### src/rtl/adder_40_rr_arbiter.sv
// -----------------------------------------------------------------------------
// adder_40_bit
//   Purely combinational WIDTH-bit adder with carry in and carry out.
//   Ports:
//     a, b  in   WIDTH  operands
//     cin   in   1      carry in
//     sum   out  WIDTH  low WIDTH bits of a + b + cin
//     cout  out  1      carry out (bit WIDTH of the full sum)
//
// adder_40_rr_arbiter
//   Shares a single adder_40_bit instance between N_REQ requesters.
//   A round-robin search picks one requester per cycle. Its operands go
//   through the adder, and the result lands in a one-entry result register
//   tagged with the requester index.
//   Ports:
//     clk        in   1              rising-edge clock
//     rst_n      in   1              asynchronous active-low reset
//     req_valid  in   N_REQ          requester i has an operand pair pending
//     req_ready  out  N_REQ          one-hot grant (all zero when nothing granted)
//     req_a      in   N_REQ*D_WIDTH  operand A, slice i = [i*D_WIDTH +: D_WIDTH]
//     req_b      in   N_REQ*D_WIDTH  operand B, same slicing
//     req_cin    in   N_REQ          carry in per requester
//     rsp_valid  out  1              result register holds a result (slot state)
//     rsp_ready  in   1              consumer takes the result
//     rsp_sum    out  D_WIDTH        registered sum
//     rsp_cout   out  1              registered carry out
//     rsp_id     out  ID_W           index of the requester that produced the sum
//
//   Handshake: a transfer happens on an edge where valid and ready are both
//   high. On the request side this is req_valid[i] & req_ready[i]. On the
//   response side it is rsp_valid & rsp_ready. Ready may depend on the
//   current slot state and on the consumer's rsp_ready, but never on the
//   granted requester's own valid except through the priority search.
// -----------------------------------------------------------------------------

module adder_40_bit #(
    parameter int WIDTH = 40
) (
    input  logic [WIDTH-1:0] a,
    input  logic [WIDTH-1:0] b,
    input  logic             cin,
    output logic [WIDTH-1:0] sum,
    output logic             cout
);

    logic [WIDTH:0] full_sum;

    always_comb begin
        full_sum = {1'b0, a} + {1'b0, b} + {{WIDTH{1'b0}}, cin};
    end

    assign sum  = full_sum[WIDTH-1:0];
    assign cout = full_sum[WIDTH];

endmodule

module adder_40_rr_arbiter #(
    parameter int N_REQ   = 4,
    parameter int D_WIDTH = 40,
    parameter int ID_W    = 2
) (
    input  logic                       clk,
    input  logic                       rst_n,
    input  logic [N_REQ-1:0]           req_valid,
    output logic [N_REQ-1:0]           req_ready,
    input  logic [N_REQ*D_WIDTH-1:0]   req_a,
    input  logic [N_REQ*D_WIDTH-1:0]   req_b,
    input  logic [N_REQ-1:0]           req_cin,
    output logic                       rsp_valid,
    input  logic                       rsp_ready,
    output logic [D_WIDTH-1:0]         rsp_sum,
    output logic                       rsp_cout,
    output logic [ID_W-1:0]            rsp_id
);

    // The result slot is the only control state. rsp_valid is a direct
    // decode of it, so the slot state is visible on the port.
    typedef enum logic {
        SLOT_EMPTY = 1'b0,
        SLOT_FULL  = 1'b1
    } slot_state_t;

    slot_state_t        slot_q;
    slot_state_t        slot_d;

    logic [ID_W-1:0]    rr_ptr;
    logic [ID_W-1:0]    rr_ptr_next;
    logic               can_accept;
    logic               grant_found;
    logic [ID_W-1:0]    grant_idx;

    logic [D_WIDTH-1:0] add_a;
    logic [D_WIDTH-1:0] add_b;
    logic               add_cin;
    logic [D_WIDTH-1:0] add_sum;
    logic               add_cout;

    assign rsp_valid = (slot_q == SLOT_FULL);

    // The slot can take a new result when it is empty or draining this
    // edge. Reset is folded in so req_ready stays low while rst_n is low.
    assign can_accept = rst_n & (~rsp_valid | rsp_ready);

    // ------------------------------------------------------------------
    // Round-robin search: offset k visits rr_ptr+k mod N_REQ. The inner
    // loop compares against constant indices, which keeps the selects
    // static and lets N_REQ be any value, not only a power of two.
    // ------------------------------------------------------------------
    always_comb begin : grant_search
        int idx;
        grant_found = 1'b0;
        grant_idx   = '0;
        idx         = 0;
        if (can_accept) begin
            for (int k = 0; k < N_REQ; k++) begin
                idx = int'(rr_ptr) + k;
                if (idx >= N_REQ) begin
                    idx = idx - N_REQ;
                end
                for (int i = 0; i < N_REQ; i++) begin
                    if (!grant_found && (i == idx) && req_valid[i]) begin
                        grant_found = 1'b1;
                        grant_idx   = ID_W'(i);
                    end
                end
            end
        end
    end

    always_comb begin
        req_ready = '0;
        for (int i = 0; i < N_REQ; i++) begin
            req_ready[i] = grant_found && (grant_idx == ID_W'(i));
        end
    end

    // Operand mux into the shared adder. AND-OR style: at most one grant
    // bit is set, and with no grant the adder sees zeros.
    always_comb begin
        add_a   = '0;
        add_b   = '0;
        add_cin = 1'b0;
        for (int i = 0; i < N_REQ; i++) begin
            if (req_ready[i]) begin
                add_a   = req_a[i*D_WIDTH +: D_WIDTH];
                add_b   = req_b[i*D_WIDTH +: D_WIDTH];
                add_cin = req_cin[i];
            end
        end
    end

    adder_40_bit #(
        .WIDTH (D_WIDTH)
    ) u_adder (
        .a    (add_a),
        .b    (add_b),
        .cin  (add_cin),
        .sum  (add_sum),
        .cout (add_cout)
    );

    // The winner moves to lowest priority: the pointer lands just past it.
    always_comb begin
        if (grant_idx == ID_W'(N_REQ - 1)) begin
            rr_ptr_next = '0;
        end else begin
            rr_ptr_next = grant_idx + ID_W'(1);
        end
    end

    // ------------------------------------------------------------------
    // Slot FSM
    // ------------------------------------------------------------------
    always_ff @(posedge clk or negedge rst_n) begin
        if (!rst_n) begin
            slot_q <= SLOT_EMPTY;
        end else begin
            slot_q <= slot_d;
        end
    end

    always_comb begin
        slot_d = slot_q;
        case (slot_q)
            SLOT_EMPTY: begin
                if (grant_found) begin
                    slot_d = SLOT_FULL;
                end
            end
            SLOT_FULL: begin
                // A grant while full implies rsp_ready: drain and refill
                // on the same edge.
                if (grant_found) begin
                    slot_d = SLOT_FULL;
                end else if (rsp_ready) begin
                    slot_d = SLOT_EMPTY;
                end
            end
            default: slot_d = SLOT_EMPTY;
        endcase
    end

    // ------------------------------------------------------------------
    // Result register and round-robin pointer. These load only on an
    // accept, so they hold under backpressure and while idle.
    // ------------------------------------------------------------------
    always_ff @(posedge clk or negedge rst_n) begin
        if (!rst_n) begin
            rsp_sum  <= '0;
            rsp_cout <= 1'b0;
            rsp_id   <= '0;
            rr_ptr   <= '0;
        end else if (grant_found) begin
            rsp_sum  <= add_sum;
            rsp_cout <= add_cout;
            rsp_id   <= grant_idx;
            rr_ptr   <= rr_ptr_next;
        end
    end

endmodule

### config.mk
export PLATFORM = ihp-sg13g2
export DESIGN_NAME = adder_40_rr_arbiter
export DESIGN_NICKNAME = d
export VERILOG_FILES = /design/src/rtl/adder_40_rr_arbiter.sv
export SDC_FILE = /design/constraint.sdc
export NUM_CORES = 1
export LEC_CHECK = 0
export BUFFER_PORTS_ARGS = -buffer_cell sg13g2_buf_2
export CAP_MARGIN = 20
export CORE_UTILIZATION = 47
export DETAILED_ROUTE_END_ITERATION = 8
export PLACE_DENSITY = 0.8
export SLEW_MARGIN = 20
export SYNTH_ARGS = -nofsm -noshare
export SYNTH_HDL_FRONTEND = slang
export SYNTH_SLANG_ARGS = --single-unit
### constraint.sdc
create_clock -name clk -period 7.48 [get_ports clk]
set_input_delay 1.496 -clock clk [delete_from_list [all_inputs] [get_ports clk]]
set_output_delay 1.496 -clock clk [all_outputs]
set_load 0.02 [all_outputs]
Word-level counts from Yosys, hierarchy flattened
Index checks and enable logic that the tools add are counted.
{"block": "classes", "n_lt_le_gt_ge": 4, "n_eq_ne": 15, "add_sub_neg": 10, "n_reduce_logical": 55, "n_bitwise": 3, "n_mux": 73}
{"cell": "$mux W40", "n": 8}
{"cell": "$eq A3 B32 Y1 const A", "n": 8}
{"cell": "$mux W32", "n": 8}
{"cell": "$eq A2 B32 Y1 const A", "n": 4}
{"cell": "$logic_not A32 Y1", "n": 4}
{"cell": "$add A40 B40 Y41", "n": 1}
{"cell": "$add A41 B1 Y41", "n": 1}
{"cell": "$mux W1", "n": 40}
{"cell": "$logic_and A1 B1 Y1", "n": 35}
{"cell": "$mux W2", "n": 16}
{"cell": "$logic_not A1 Y1", "n": 15}
{"cell": "$sub A3 B3 Y4 const B", "n": 3}
{"cell": "$ge A3 B3 Y1 const B", "n": 3}
{"cell": "$add A2 B2 Y3 const B", "n": 2}
{"cell": "$eq A2 B2 Y1 const B", "n": 2}
{"cell": "$sub A2 B3 Y4 const B", "n": 1}
{"cell": "$add A2 B1 Y3 const B", "n": 1}
{"cell": "$ge A2 B3 Y1 const B", "n": 1}
{"cell": "$add A2 B1 Y2 const B", "n": 1}
{"cell": "$eq A2 B1 Y1 const B", "n": 1}
{"cell": "$logic_not A2 Y1", "n": 1}
{"cell": "$pmux W1 S2", "n": 1}
{"cell": "$and A1 B1 Y1", "n": 1}
{"cell": "$not A1 Y1", "n": 1}
{"cell": "$or A1 B1 Y1", "n": 1}
{"block": "word_totals", "inputBits": 331, "reg_bits": 46}

Logic depth before layout (Yosys ltp)
Gate-level depths: netlist of the first run.
{"block": "depth", "word_depth": 91, "depth_mapped": 24, "mapped_depth_nobuf": 18}

Hierarchy
A second synthesis of the first run with hierarchy kept.
{"block": "unflattened", "hier_cells": 1250, "hier_area_um2": 15436.6}
{"module": "adder_40_rr_arbiter", "n_inst": 1, "seq_area_each_um2": 2253.5, "area_each_um2": 11151.3, "cells_per_inst": 829}
{"module": "adder_40_bit", "n_inst": 1, "seq_area_each_um2": 0.0, "area_each_um2": 4285.3, "cells_per_inst": 421}

Worst setup path before layout of the first run
No wires, ideal clock.
{"block": "synth_path", "path_kind": "input to output", "from": "input port req_valid[2]", "to": "output port req_ready[0]", "n_path_buf": 7, "arrival_ns": 2.719, "path_stages": 10, "path_slack_ns": 3.265, "required_time_ns": 5.984, "path_cell_list": "buf_4 -> a21o_1 -> a221oi_1 -> buf_4 -> and2_2 -> buf_8 -> buf_8 -> buf_4 -> buf_1 -> buf_1"}
{"block": "synth_between", "elab_chain_len": 70}
{"item": "from (decl)", "line": "64", "text": "input logic [N_REQ-1:0] req_valid,"}
{"item": "$logic_and A1 B1 Y1", "line": "121", "text": "if (!grant_found && (i == idx) && req_valid[i]) begin"}
{"item": "$mux W1", "line": "121"}
{"item": "$mux W1", "line": "114", "text": "if (can_accept) begin"}
{"item": "$logic_not A1 Y1", "line": "121"}
{"item": "$logic_and A1 B1 Y1 (2 in series)", "line": "121"}
{"item": "$mux W1", "line": "121"}
{"item": "$mux W1", "line": "114"}
{"item": "$logic_not A1 Y1", "line": "121"}
{"item": "[52 not listed]"}
{"item": "$mux W1", "line": "121"}
{"item": "$mux W1", "line": "114"}
{"item": "$logic_not A1 Y1", "line": "121"}
{"item": "$logic_and A1 B1 Y1 (2 in series)", "line": "121"}
{"item": "$mux W2", "line": "121"}
{"item": "$mux W2", "line": "114"}
{"item": "$logic_not A2 Y1", "line": "133", "text": "req_ready[i] = grant_found && (grant_idx == ID_W'(i));"}
{"item": "$logic_and A1 B1 Y1 *", "line": "133"}
{"item": "to (decl)", "line": "65", "text": "output logic [N_REQ-1:0] req_ready,"}
Every way passes the cells marked *; elsewhere a longest branch is shown, timed or not. The select of a mux whose other input is x is not followed.

Worst setup path in the final report of the first run
{"block": "layout_path", "from": "input port req_valid[2]", "to": "register rsp_sum[27]"}
{"block": "layout_between", "elab_chain_len": 76}
{"item": "$logic_and A1 B1 Y1", "line": "121"}
{"item": "$mux W1", "line": "121"}
{"item": "$mux W1", "line": "114"}
{"item": "$logic_not A1 Y1", "line": "121"}
{"item": "$logic_and A1 B1 Y1 (2 in series)", "line": "121"}
{"item": "$mux W1", "line": "121"}
{"item": "$mux W1", "line": "114"}
{"item": "$logic_not A1 Y1", "line": "121"}
{"item": "[55 not listed]"}
{"item": "$logic_and A1 B1 Y1 (2 in series)", "line": "121"}
{"item": "$mux W2", "line": "121"}
{"item": "$mux W2", "line": "114"}
{"item": "$logic_not A2 Y1", "line": "133"}
{"item": "$logic_and A1 B1 Y1", "line": "133"}
{"item": "$mux W40 (4 in series)", "line": "144", "text": "if (req_ready[i]) begin"}
{"item": "$add A40 B40 Y41", "line": "49", "text": "full_sum = {1'b0, a} + {1'b0, b} + {{WIDTH{1'b0}}, cin};"}
{"item": "$add A41 B1 Y41", "line": "49"}
{"item": "to (signal assigned)", "line": "214", "text": "rsp_sum <= add_sum;"}
{"item": "to (decl)", "line": "71", "text": "output logic [D_WIDTH-1:0] rsp_sum,"}
Parallel ways exist; a longest one is shown, timed or not. The select of a mux whose other input is x is not followed.
A chain may end at the register's enable or synchronous reset.

==> flow_summary.toml, run 1 <==
[run_status]
outcome = "complete, no violations"

[setup_path]
critical-path-slowest-cell = "sg13g2_a221oi_1"
ff_to_ff_path_depth = 21
critical_path.max_fanout = 8
category_of_the_critical_setup_timing_path = "in -> reg"
worst_setup_path_startpoint = "req_valid[2]"
crit_path_cell_trace = "buf_2 -> buf_1 -> a21o_1 -> a221oi_1 -> and2_2 -> buf_1 -> nand2_2 -> nand3b_1 -> a221oi_1 -> nand3b_1 -> a221oi_1 -> a221oi_1 -> nand3b_1 -> and4_1 -> a221oi_1 -> nand4_1 -> nand4_1 -> nand4_1 -> xnor2_1 -> a21o_1"
worstReg2RegStart = "rr_ptr[0]$_DFFE_PN0P_"
crit_top_cell = "sg13g2_a221oi_1"
worstPathArrival_ns = 5.16
cp_peak_stage_delay_ns = 0.47
worst-endpoint-required_ns = 7.55
startpoint_type = "input pin"
endpoint_kind = "flip-flop"

[grt]
first_global_vias = 8343
gr-usage-metal3_pct = 21.18
grt_antenna_before_repair = 0
gr-max-usage-layer = "Metal2"
grt_overflow_total = 0
track_usage_pct = 14.01
gr-usage-metal2_pct = 36.14
grt_pass1_wl_um = 59650
grt_max_degree = 9
global_route.usage.metal4_pct = 0.2719

[detailed_routing]
final_antenna_net_count = 0
wl_per_cell_um = 31.17
drt-pass1-iter-count = 5
dr_drc_count = 0
vias_per_std_cell = 6.534
vias = 8651
drt-initial-drc-count = 796
routed_wl_um = 41260

[finish]
area_growth_syn_to_layout_pct = 25.62
antenna_cells_inserted = 0
post-route-util_pct = 60.84
final_common_cell = "sg13g2_buf_2"
most-common-layout-cells = "378 x sg13g2_buf_2, 95 x sg13g2_a22oi_1, 90 x sg13g2_nand2_1"
drive_gt1_share_pct = 30.74
nFillCells = 1476
final_layout_net_count = 1655

[pwr]
power_uw = 1497
ir_worst_vdd_uv = 1606
power_density_nw_per_um2 = 99.96
total_leakage_power_uw = 0.6748

[placed_design]
worst_slack_at_placement_ns = 2.310
place.detailed.hpwl_um = 35980
final_weighted_congestion_of_routability_driven_global_placement = 0.6146
io_buffer_count = 378

[cts]
postCtsResizedCells = 0
cts.reportedPaths.clkPinSlew_ns = 0.03
tritoncts.num_buffers = 9
hold_fix_buffer_count_after_cts = 0
cts.repair_timing.setup_buffer_count = 0
tritoncts = "built"
clock-root-buffer = "sg13g2_buf_8"
ctsLongestPathBuffers = 2
htreeDepth = 3
cts_sinks = 46
worst_skew_pair.late_latency_ns = 0.18

[synthesis]
yosys_most_used_dff = "sg13g2_dfrbpq_1"
synth_area_per_cell_sq_um = 12.40
synth_cells = 962
ys_seq_area_share_pct = 18.90
synth.distinct_cells = 37
syn_nets = 1293
synthSimpleGateAreaFrac_pct = 28.37
synth.mux.area_fraction_pct = 1.979
synthesis_stage_register_bit_count = 46
dominant_combinational_cell_family_by_area_after_synthesis = "compound AO/OA/AOI/OAI gates"
synth_area_sq_um = 11920
synth.yosys.warnings = 1
post_synthesis_compound_gate_area_fraction_pct = 30.87
synth_xor_xnor_area_share_pct = 9.498

[timing]
max_freq_mhz = 196.3
timing.final.hold_violations = 0
report.final.slew_viol_count = 0
worst_hold_slack_ns = 0.2807
worst_clock_skew_ns = 0.002444
setup-tns-final_ns = 0
drv_fanout = 0
max_slew_margin_pct = 71.85
final_min_period_over_clock_period_pct = 68.12
setup_ws_final_ns = 2.385
tightestPinTransition_ns = 0.7059
report.final.setup_viol = 0
grt_setup_unrepaired = "false"
min_period_ns = 5.095

[run]
drv_cap = 0

[floorplan]
tapcell.inserted = 0
die_area_sq_um = 37740
top_level_ports = 379
initial_utilization_pct = 48.43
core_area_sq_um = 24620
floorplan.die.height_um = 194.3
die_extent_in_x_um = 194.3
rows = 41

[worst_hold_path]
min_delay_src = "rsp_sum[30]$_DFFE_PN0P_"
min_path_type = "reg -> reg"
whs_path_depth = 2
metrics by stage:
stage                     area, sq um  cells
after floorplan                 11920    962
after global placement          14760   1313
after detailed placement        14760   1313
after CTS                       14980   1324
after global routing            14980   1324
final                           14980   1324
synth_stat cells (7+ instances only):
cell type / count / area [sq um]
sg13g2_buf_2: 17 / 154.2
sg13g2_dfrbpq_1: 46 / 2253
sg13g2_and2_1: 41 / 372.0
sg13g2_nand3_1: 68 / 616.9
sg13g2_nand4_1: 16 / 174.2
sg13g2_nor2_1: 44 / 319.3
sg13g2_nor3_1: 8 / 72.58
sg13g2_buf_8: 9 / 212.3
sg13g2_buf_4: 15 / 217.7
sg13g2_or2_1: 15 / 136.1
sg13g2_xor2_1: 20 / 290.3
sg13g2_a21o_1: 80 / 1016
sg13g2_a221oi_1: 41 / 595.1
sg13g2_or3_1: 7 / 88.91
sg13g2_nand2_1: 90 / 653.2
sg13g2_buf_1: 51 / 370.1
sg13g2_xnor2_1: 58 / 841.9
sg13g2_nand3b_1: 7 / 88.91
sg13g2_a22oi_1: 95 / 1031
sg13g2_nand2b_1: 20 / 181.4
sg13g2_o21ai_1: 50 / 453.6
sg13g2_a21oi_1: 58 / 526.2
sg13g2_mux2_1: 13 / 235.9
sg13g2_nor2b_1: 14 / 127.0
sg13g2_and3_1: 15 / 190.5
sg13g2_inv_1: 27 / 147.0
sg13g2_nor4_1: 7 / 76.20
where the power goes:
part,internal [uW],total [uW],switching (uW)
Combinational,344,809,465
Sequential,489,531,42.0
Clock,89.3,158,67.8
layer usage:
metal	up-vias	part of all wire, %	wire (um)
Metal1	4230	-	-
Metal2	4042	53	21800
Metal3	379	42	17130
Metal4	0	5.6	2330
Metal5	-	0	0
state kept, by name (all words and copies together), names as in the netlist:
| signal | cells |
|---|---|
| rsp_cout | 1 |
| rsp_id | 2 |
| rr_ptr | 2 |
| rsp_valid | 1 |
| rsp_sum | 40 |
layout make-up:
class                   count  area (sq um)  share of cell area [%]
multi-input cells         794          8433                   56.30
repair buffers            446          3923                   26.19
flip-flops and latches     46          2253                   15.04
clock buffers               9         212.3                   1.417
inverters                  27         147.0                  0.9811
clock inverters             2         10.89                 0.07267
critical path: cells and delay by family:
| family | cells | cell delay (ns) |
|---|---|---|
| XOR/XNOR | 1 | 0.14 |
| AO/OA/AOI/OAI | 7 | 1.53 |
| buffers and inverters | 3 | 0.44 |
| AND/OR/NAND/NOR | 9 | 1.54 |
cells by family (layout without fill, tap and decap cells):
logic type             count (synthesis)  count (layout)
AND/OR/NAND/NOR                      375             375
AO/OA/AOI/OAI                        328             328
buffers and inverters                122             484
XOR/XNOR                              78              78
flip-flops                            46              46
multiplexers                          13              13
path summary, 6_finish.rpt:
path                                            to  slack [ns]
hold reg to reg            rsp_sum[30]$_DFFE_PN0P_        0.28
hold / removal             rsp_sum[30]$_DFFE_PN0P_        0.28
setup / recovery           rsp_sum[27]$_DFFE_PN0P_        2.38
setup reg to reg           rsp_sum[27]$_DFFE_PN0P_        3.41
min in group asynchronous  rsp_sum[33]$_DFFE_PN0P_        1.59
max in group asynchronous  rsp_sum[12]$_DFFE_PN0P_        5.21
(Power assumes the default switching activity.)
==> inputs of run 2 (changes only) <==
--- a/config.mk
+++ b/config.mk
@@ -7,7 +7,7 @@
 export LEC_CHECK = 0
 export BUFFER_PORTS_ARGS = -buffer_cell sg13g2_buf_2
 export CAP_MARGIN = 20
-export CORE_UTILIZATION = 47
+export CORE_UTILIZATION = 45
 export DETAILED_ROUTE_END_ITERATION = 8
 export PLACE_DENSITY = 0.8
 export SLEW_MARGIN = 20
==> constraint.sdc (replaced) <==
create_clock -name clk -period 4.3 [get_ports clk]
set_input_delay 0.86 -clock clk [delete_from_list [all_inputs] [get_ports clk]]
set_output_delay 0.86 -clock clk [all_outputs]
set_load 0.02 [all_outputs]
==> run 2 against run 1 <==
Against the previous run:
- core utilization is 1.8 points lower
- power up 75%
- critical path type unchanged
- final area is 1.4% higher
- combinational power increased by 76%
- largest cell class unchanged
- global-route usage down 0.51 points
- register-to-register slack got worse by 2.9 ns
- highest routed layer unchanged
- clock power rose by 73%
==> flow_summary.toml, run 2 (synthesis results as in run 1) <==
[detailed_routing]
drt-pass1-iter-count = 5
highest-signal-layer = "Metal4"
vias = 8727
metal4_wirelength_um = 2866
dr_drc_count = 0
wl_per_cell_um = 30.55
routed_wl_um = 41150
metal3WireLength_um = 17140
drt-initial-drc-count = 690
final_antenna_net_count = 0
vias_per_std_cell = 6.479
detail_route.wirelength.metal2_um = 21140

[grt]
first_global_vias = 8407
track_usage_pct = 13.50
grt_max_degree = 9
grt_antenna_before_repair = 0
grt_pass1_wl_um = 59800
grt_overflow_total = 0

[setup_path]
cp_peak_stage_delay_ns = 0.25
endpoint_kind = "flip-flop"
critical_path.endpoint = "rsp_sum[28]$_DFFE_PN0P_"
ff_to_ff_path_depth = 22
timing.rr.end = "rsp_sum[28]$_DFFE_PN0P_"
worst_setup_path_startpoint = "req_valid[3]"
critical_path.max_fanout = 8
critical-path-slowest-cell = "sg13g2_a221oi_1"
worstPathArrival_ns = 4.03
category_of_the_critical_setup_timing_path = "in -> reg"
startpoint_type = "input pin"
worst-endpoint-required_ns = 4.34
worstReg2RegStart = "rr_ptr[0]$_DFFE_PN0P_"
reg2reg_setup_slack_ns = 0.56
crit_path_cell_trace = "buf_2 -> buf_1 -> nand3b_1 -> a21o_1 -> nand2_2 -> buf_1 -> nand3_1 -> nand3b_1 -> a221oi_1 -> nand3b_1 -> a221oi_1 -> a221oi_1 -> nand3b_1 -> and2_2 -> a221oi_1 -> nand4_1 -> nand4_1 -> nand4_1 -> buf_4 -> nand3_1 -> nand4_1"

[timing]
min_period_ns = 3.985
max_slew_margin_pct = 80.17
report.final.slew_viol_count = 0
max_freq_mhz = 250.9
report.final.setup_viol = 0
worst_clock_skew_ns = 0.004355
tightestPinTransition_ns = 0.4973
grt_setup_unrepaired = "false"
final_min_period_over_clock_period_pct = 92.68
timing.final.hold_violations = 0
worst_hold_slack_ns = 0.2813
drv_fanout = 0
setup-tns-final_ns = 0

[finish]
top_register = "rsp_sum"
area_growth_syn_to_layout_pct = 27.43
final_common_cell = "sg13g2_buf_2"
layout_top_registers = "rsp_sum: 40 flops, rr_ptr: 2 flops, rsp_id: 2 flops"
final_layout_net_count = 1678
drive_gt1_share_pct = 30.88
largest_register_ff_count = 40
antenna_cells_inserted = 0
most-common-layout-cells = "383 x sg13g2_buf_2, 95 x sg13g2_a22oi_1, 90 x sg13g2_nand2_1"
finalNonFillerCells = 1347
post-route-util_pct = 59.00

[pwr]
ir_worst_vdd_uv = 2908
power_density_nw_per_um2 = 172.0
total_leakage_power_uw = 0.7512

[run]
drv_cap = 0

[floorplan]
core_area_sq_um = 25760
initial_utilization_pct = 46.29
die_area_sq_um = 39120
tapcell.inserted = 0
die_extent_in_x_um = 197.8
top_level_ports = 379
floorplan.die.height_um = 197.8
rows = 42

[run_status]
outcome = "complete, no violations"

[worst_hold_path]
min_path_type = "reg -> reg"

[cts]
tritoncts = "built"
htreeDepth = 3
worst_skew_pair.late_latency_ns = 0.18
cts_sinks = 46
tritoncts.num_buffers = 9
clock-root-buffer = "sg13g2_buf_8"
hold_fix_buffer_count_after_cts = 0
ctsLongestPathBuffers = 2
cts.reportedPaths.clkPinSlew_ns = 0.03

[placed_design]
place.detailed.hpwl_um = 36040
io_buffer_count = 378
final_weighted_congestion_of_routability_driven_global_placement = 0.6004
placedCellCount = 1329
==> run 2: how the worst min path moves through the flow <==
| stage | start | end | slack (ns) | cells after the start |
|---|---|---|---|---|
| finish | rsp_sum[30]$_DFFE_PN0P_ | rsp_sum[30]$_DFFE_PN0P_ | 0.28 | 2 |
| global route | rsp_sum[30]$_DFFE_PN0P_ | rsp_sum[30]$_DFFE_PN0P_ | 0.30 | 2 |
| CTS | rsp_sum[30]$_DFFE_PN0P_ | rsp_sum[30]$_DFFE_PN0P_ | 0.29 | 2 |
| detailed placement | rsp_sum[30]$_DFFE_PN0P_ | rsp_sum[30]$_DFFE_PN0P_ | 0.27 | 2 |
| global placement | rsp_sum[30]$_DFFE_PN0P_ | rsp_sum[30]$_DFFE_PN0P_ | 0.27 | 2 |
| floorplan | rsp_sum[30]$_DFFE_PN0P_ | rsp_sum[30]$_DFFE_PN0P_ | 0.32 | 2 |
==> run 2: through the flow <==
step	area, sq um	setup slack (ns)	total power, uW
after floorplan	11920	0.7634	1918
after detailed placement	14900	0.03078	2324
after global routing	15200	0.04223	2777
after CTS	15120	0.2141	2605
final	15200	0.3147	2614
after global placement	14900	0.1552	2300
==> run 2: power by group <==
| group | switching [uW] | internal (uW) | total (uW) |
|---|---|---|---|
| combinational | 813 | 608 | 1420 |
| clock | 117 | 155 | 273 |
| sequential | 68.8 | 850 | 919 |
==> run 2: metal layers <==
metal   global-route usage (%)  up-vias
Metal5                       0        -
Metal4                  0.6010        0
Metal3                   20.81      465
Metal2                   34.06     3979
Metal1                       -     4283
==> run 2: area by class of cell <==
| cell class | instances | area (sq um) |
|---|---|---|
| Clock inverter | 2 | 10.89 |
| Fill cell | 1480 | 10560 |
| Inverter | 27 | 147.0 |
| Clock buffer | 9 | 212.3 |
| Multi-Input combinational cell | 794 | 8450 |
| Sequential cell | 46 | 2253 |
| Timing Repair Buffer | 469 | 4122 |
==> run 2: worst max-delay path: cells and delay by family <==
family | cells | cell delay (ns)
and+or+nand+nor | 12 | 1.63
AOI/OAI and AO/OA | 5 | 0.99
buffers and inverters | 4 | 0.53
==> run 2: repair_timing <==
| item | CTS | global route |
|---|---|---|
| endpoints found under the setup margin | 0 | 4 |
| setup buffers | 0 | 7 |
| resized for setup | 0 | 2 |
==> inputs of run 3 (changes only) <==
--- a/config.mk
+++ b/config.mk
@@ -7,10 +7,13 @@
 export LEC_CHECK = 0
 export BUFFER_PORTS_ARGS = -buffer_cell sg13g2_buf_2
 export CAP_MARGIN = 20
-export CORE_UTILIZATION = 45
+export CELL_PAD_IN_SITES_DETAIL_PLACEMENT = 0
+export CELL_PAD_IN_SITES_GLOBAL_PLACEMENT = 1
+export CORE_UTILIZATION = 32
 export DETAILED_ROUTE_END_ITERATION = 8
 export PLACE_DENSITY = 0.8
-export SLEW_MARGIN = 20
+export REMOVE_ABC_BUFFERS = 1
+export SLEW_MARGIN = 40
 export SYNTH_ARGS = -nofsm -noshare
 export SYNTH_HDL_FRONTEND = slang
 export SYNTH_SLANG_ARGS = --single-unit
==> run 3 against run 2 <==
Against the previous run:
- die area is 33% higher
- sequential cell count stayed put
- final cell count is 0.89% higher
- register-to-register slack worse by 0.02 ns
- highest routed layer unchanged
- first-iteration DRC count is 18% lower
==> flow_summary.toml, run 3 (synthesis results as in run 1) <==
[cts]
tritoncts = "built"
hold_fix_buffer_count_after_cts = 0
cts.reportedPaths.clkPinSlew_ns = 0.03
worst_skew_pair.late_latency_ns = 0.19
tritoncts.num_buffers = 9
htreeDepth = 3
cts_sinks = 46
clock-root-buffer = "sg13g2_buf_8"
ctsLongestPathBuffers = 2

[finish]
top_register = "rsp_sum"
most-common-layout-cells = "390 x sg13g2_buf_2, 95 x sg13g2_a22oi_1, 90 x sg13g2_nand2_1"
drive_gt1_share_pct = 31.13
area_growth_syn_to_layout_pct = 28.29
final_layout_net_count = 1690
final_common_cell = "sg13g2_buf_2"
layout_top_registers = "rsp_sum: 40 flops, rr_ptr: 2 flops, rsp_id: 2 flops"
antenna_cells_inserted = 0
largest_register_ff_count = 40
nFillCells = 2437

[timing]
max_freq_mhz = 244.3
final_min_period_over_clock_period_pct = 95.20
worst_hold_slack_ns = 0.2874
min_period_ns = 4.094
tightestPinTransition_ns = 0.5661
report.final.slew_viol_count = 0
max_slew_margin_pct = 77.42
worst_clock_skew_ns = 0.008114
drv_fanout = 0
timing.final.hold_violations = 0
report.final.setup_viol = 0

[grt]
grt_antenna_before_repair = 0
grt_max_degree = 9
track_usage_pct = 10.79
grt_pass1_wl_um = 62860
grt_overflow_total = 0
first_global_vias = 8630

[detailed_routing]
routed_wl_um = 44370
final_antenna_net_count = 0
drt-initial-drc-count = 568
drt-pass1-iter-count = 4
dr_drc_count = 0
vias = 8670
vias_per_std_cell = 6.380
wl_per_cell_um = 32.65

[setup_path]
category_of_the_critical_setup_timing_path = "in -> reg"
startpoint_type = "input pin"
worstPathArrival_ns = 4.16
worst-endpoint-required_ns = 4.37
critical_path.max_fanout = 8
endpoint_kind = "flip-flop"

[floorplan]
die_extent_in_x_um = 228.0
top_level_ports = 379
rows = 50
die_area_sq_um = 52000
floorplan.die.height_um = 228.0
core_area_sq_um = 36380
tapcell.inserted = 0
initial_utilization_pct = 32.78

[placed_design]
io_buffer_count = 378
final_weighted_congestion_of_routability_driven_global_placement = 0.5743
place.detailed.hpwl_um = 38380

[pwr]
power_density_nw_per_um2 = 173.3
ir_worst_vdd_uv = 2747
sequentialPowerShare_pct = 34.7
clock_power_share_pct = 10.5
power.switching_fraction_pct = 38.53
power_uw = 2651
total_leakage_power_uw = 1.380
comb_power_share_pct = 54.8
p_int_uw = 1628
power.switching_uw = 1021

[run_status]
outcome = "complete, no violations"

[worst_hold_path]
min_path_type = "reg -> reg"

[run]
drv_cap = 0
[run 3: changes by cell type in the layout (fill, tap and decap cells not counted)]
cell	change
sg13g2_a21oi_1	+1
sg13g2_a21oi_2	-1
sg13g2_and2_1	-1
sg13g2_and2_2	+1
sg13g2_buf_1	+4
sg13g2_buf_2	+7
sg13g2_buf_8	+1
sg13g2_nor4_1	+1
sg13g2_nor4_2	-1
[run 3: path summary, 6_finish.rpt]
path                                               from                      end  slack [ns]  cells past startpoint
min in group asynchronous                         rst_n  rsp_sum[16]$_DFFE_PN0P_        0.87                      1
worst max-delay path                       req_valid[3]  rsp_sum[27]$_DFFE_PN0P_        0.21                     21
worst min-delay path            rsp_sum[30]$_DFFE_PN0P_  rsp_sum[30]$_DFFE_PN0P_        0.29                      2
worst max register to register    rr_ptr[0]$_DFFE_PN0P_  rsp_sum[27]$_DFFE_PN0P_        0.54                     21
max in group asynchronous                         rst_n  rsp_sum[21]$_DFFE_PN0P_        2.34                      5
worst min register to register  rsp_sum[30]$_DFFE_PN0P_  rsp_sum[30]$_DFFE_PN0P_        0.29                      2
[run 3: metrics by stage]
stage,utilization [%],setup slack [ns],instance area [sq um],setup TNS [ns],std cells
after floorplan,-,-0.6042,10830,-6.854,867
after global placement,41.14,0.01813,14970,0,1337
after detailed placement,41.14,-0.1007,14970,-0.1748,1337
after CTS,41.75,0.09156,15190,0,1348
after global routing,42.05,-0.02816,15300,-0.02885,1359
final,42.05,0.2063,15300,0,1359
[run 3: critical path, stage by stage]
cell and delay (ns):
sg13g2_buf_2 0.07, sg13g2_buf_1 0.15, sg13g2_mux2_1 0.13, sg13g2_o21ai_1 0.12, sg13g2_or2_1 0.26, sg13g2_nor2_2 0.18, sg13g2_buf_2 0.19, sg13g2_buf_2 0.15
sg13g2_a22oi_1 0.07, sg13g2_o21ai_1 0.14, sg13g2_nor2_1 0.12, sg13g2_a221oi_1 0.34, sg13g2_nand3b_1 0.20, sg13g2_and4_1 0.13, sg13g2_a221oi_1 0.24, sg13g2_nand4_1 0.25
sg13g2_nand4_1 0.10, sg13g2_nand4_1 0.14, sg13g2_buf_4 0.12, sg13g2_xnor2_1 0.09, sg13g2_a21o_1 0.11
[run 3: area by class of cell]
cell class | count | area (sq um) | share of cell area [%]
Timing Repair Buffer | 481 | 4238 | 27.71
Inverter | 27 | 147.0 | 0.9607
Multi-Input combinational cell | 794 | 8435 | 55.14
Clock inverter | 2 | 10.89 | 0.07117
Clock buffer | 9 | 212.3 | 1.388
Sequential cell | 46 | 2253 | 14.73
[run 3: power groups by stage]
stage | Sequential, uW | Combinational (uW) | Clock, uW
after global placement | 921 | 1430 | 0
final | 919 | 1450 | 279
after CTS | 922 | 1440 | 287
after floorplan | 1030 | 767 | 0
after detailed placement | 925 | 1440 | 0
after global routing | 937 | 1590 | 305
[run 3: what timing repair did]
| item | 4_1_cts | 5_1_grt |
|---|---|---|
| resized for setup | 0 | 1 |
| setup endpoints to repair | 0 | 8 |
| setup buffers | 0 | 11 |
[run 3: metal layers]
layer | wire length (um) | track usage [%] | share of wire (%)
Metal2 | 22450 | 25.92 | 51
Metal3 | 20050 | 17.80 | 45
Metal4 | 1864 | 0.2357 | 4.2
Metal5 | 0 | 0 | 0
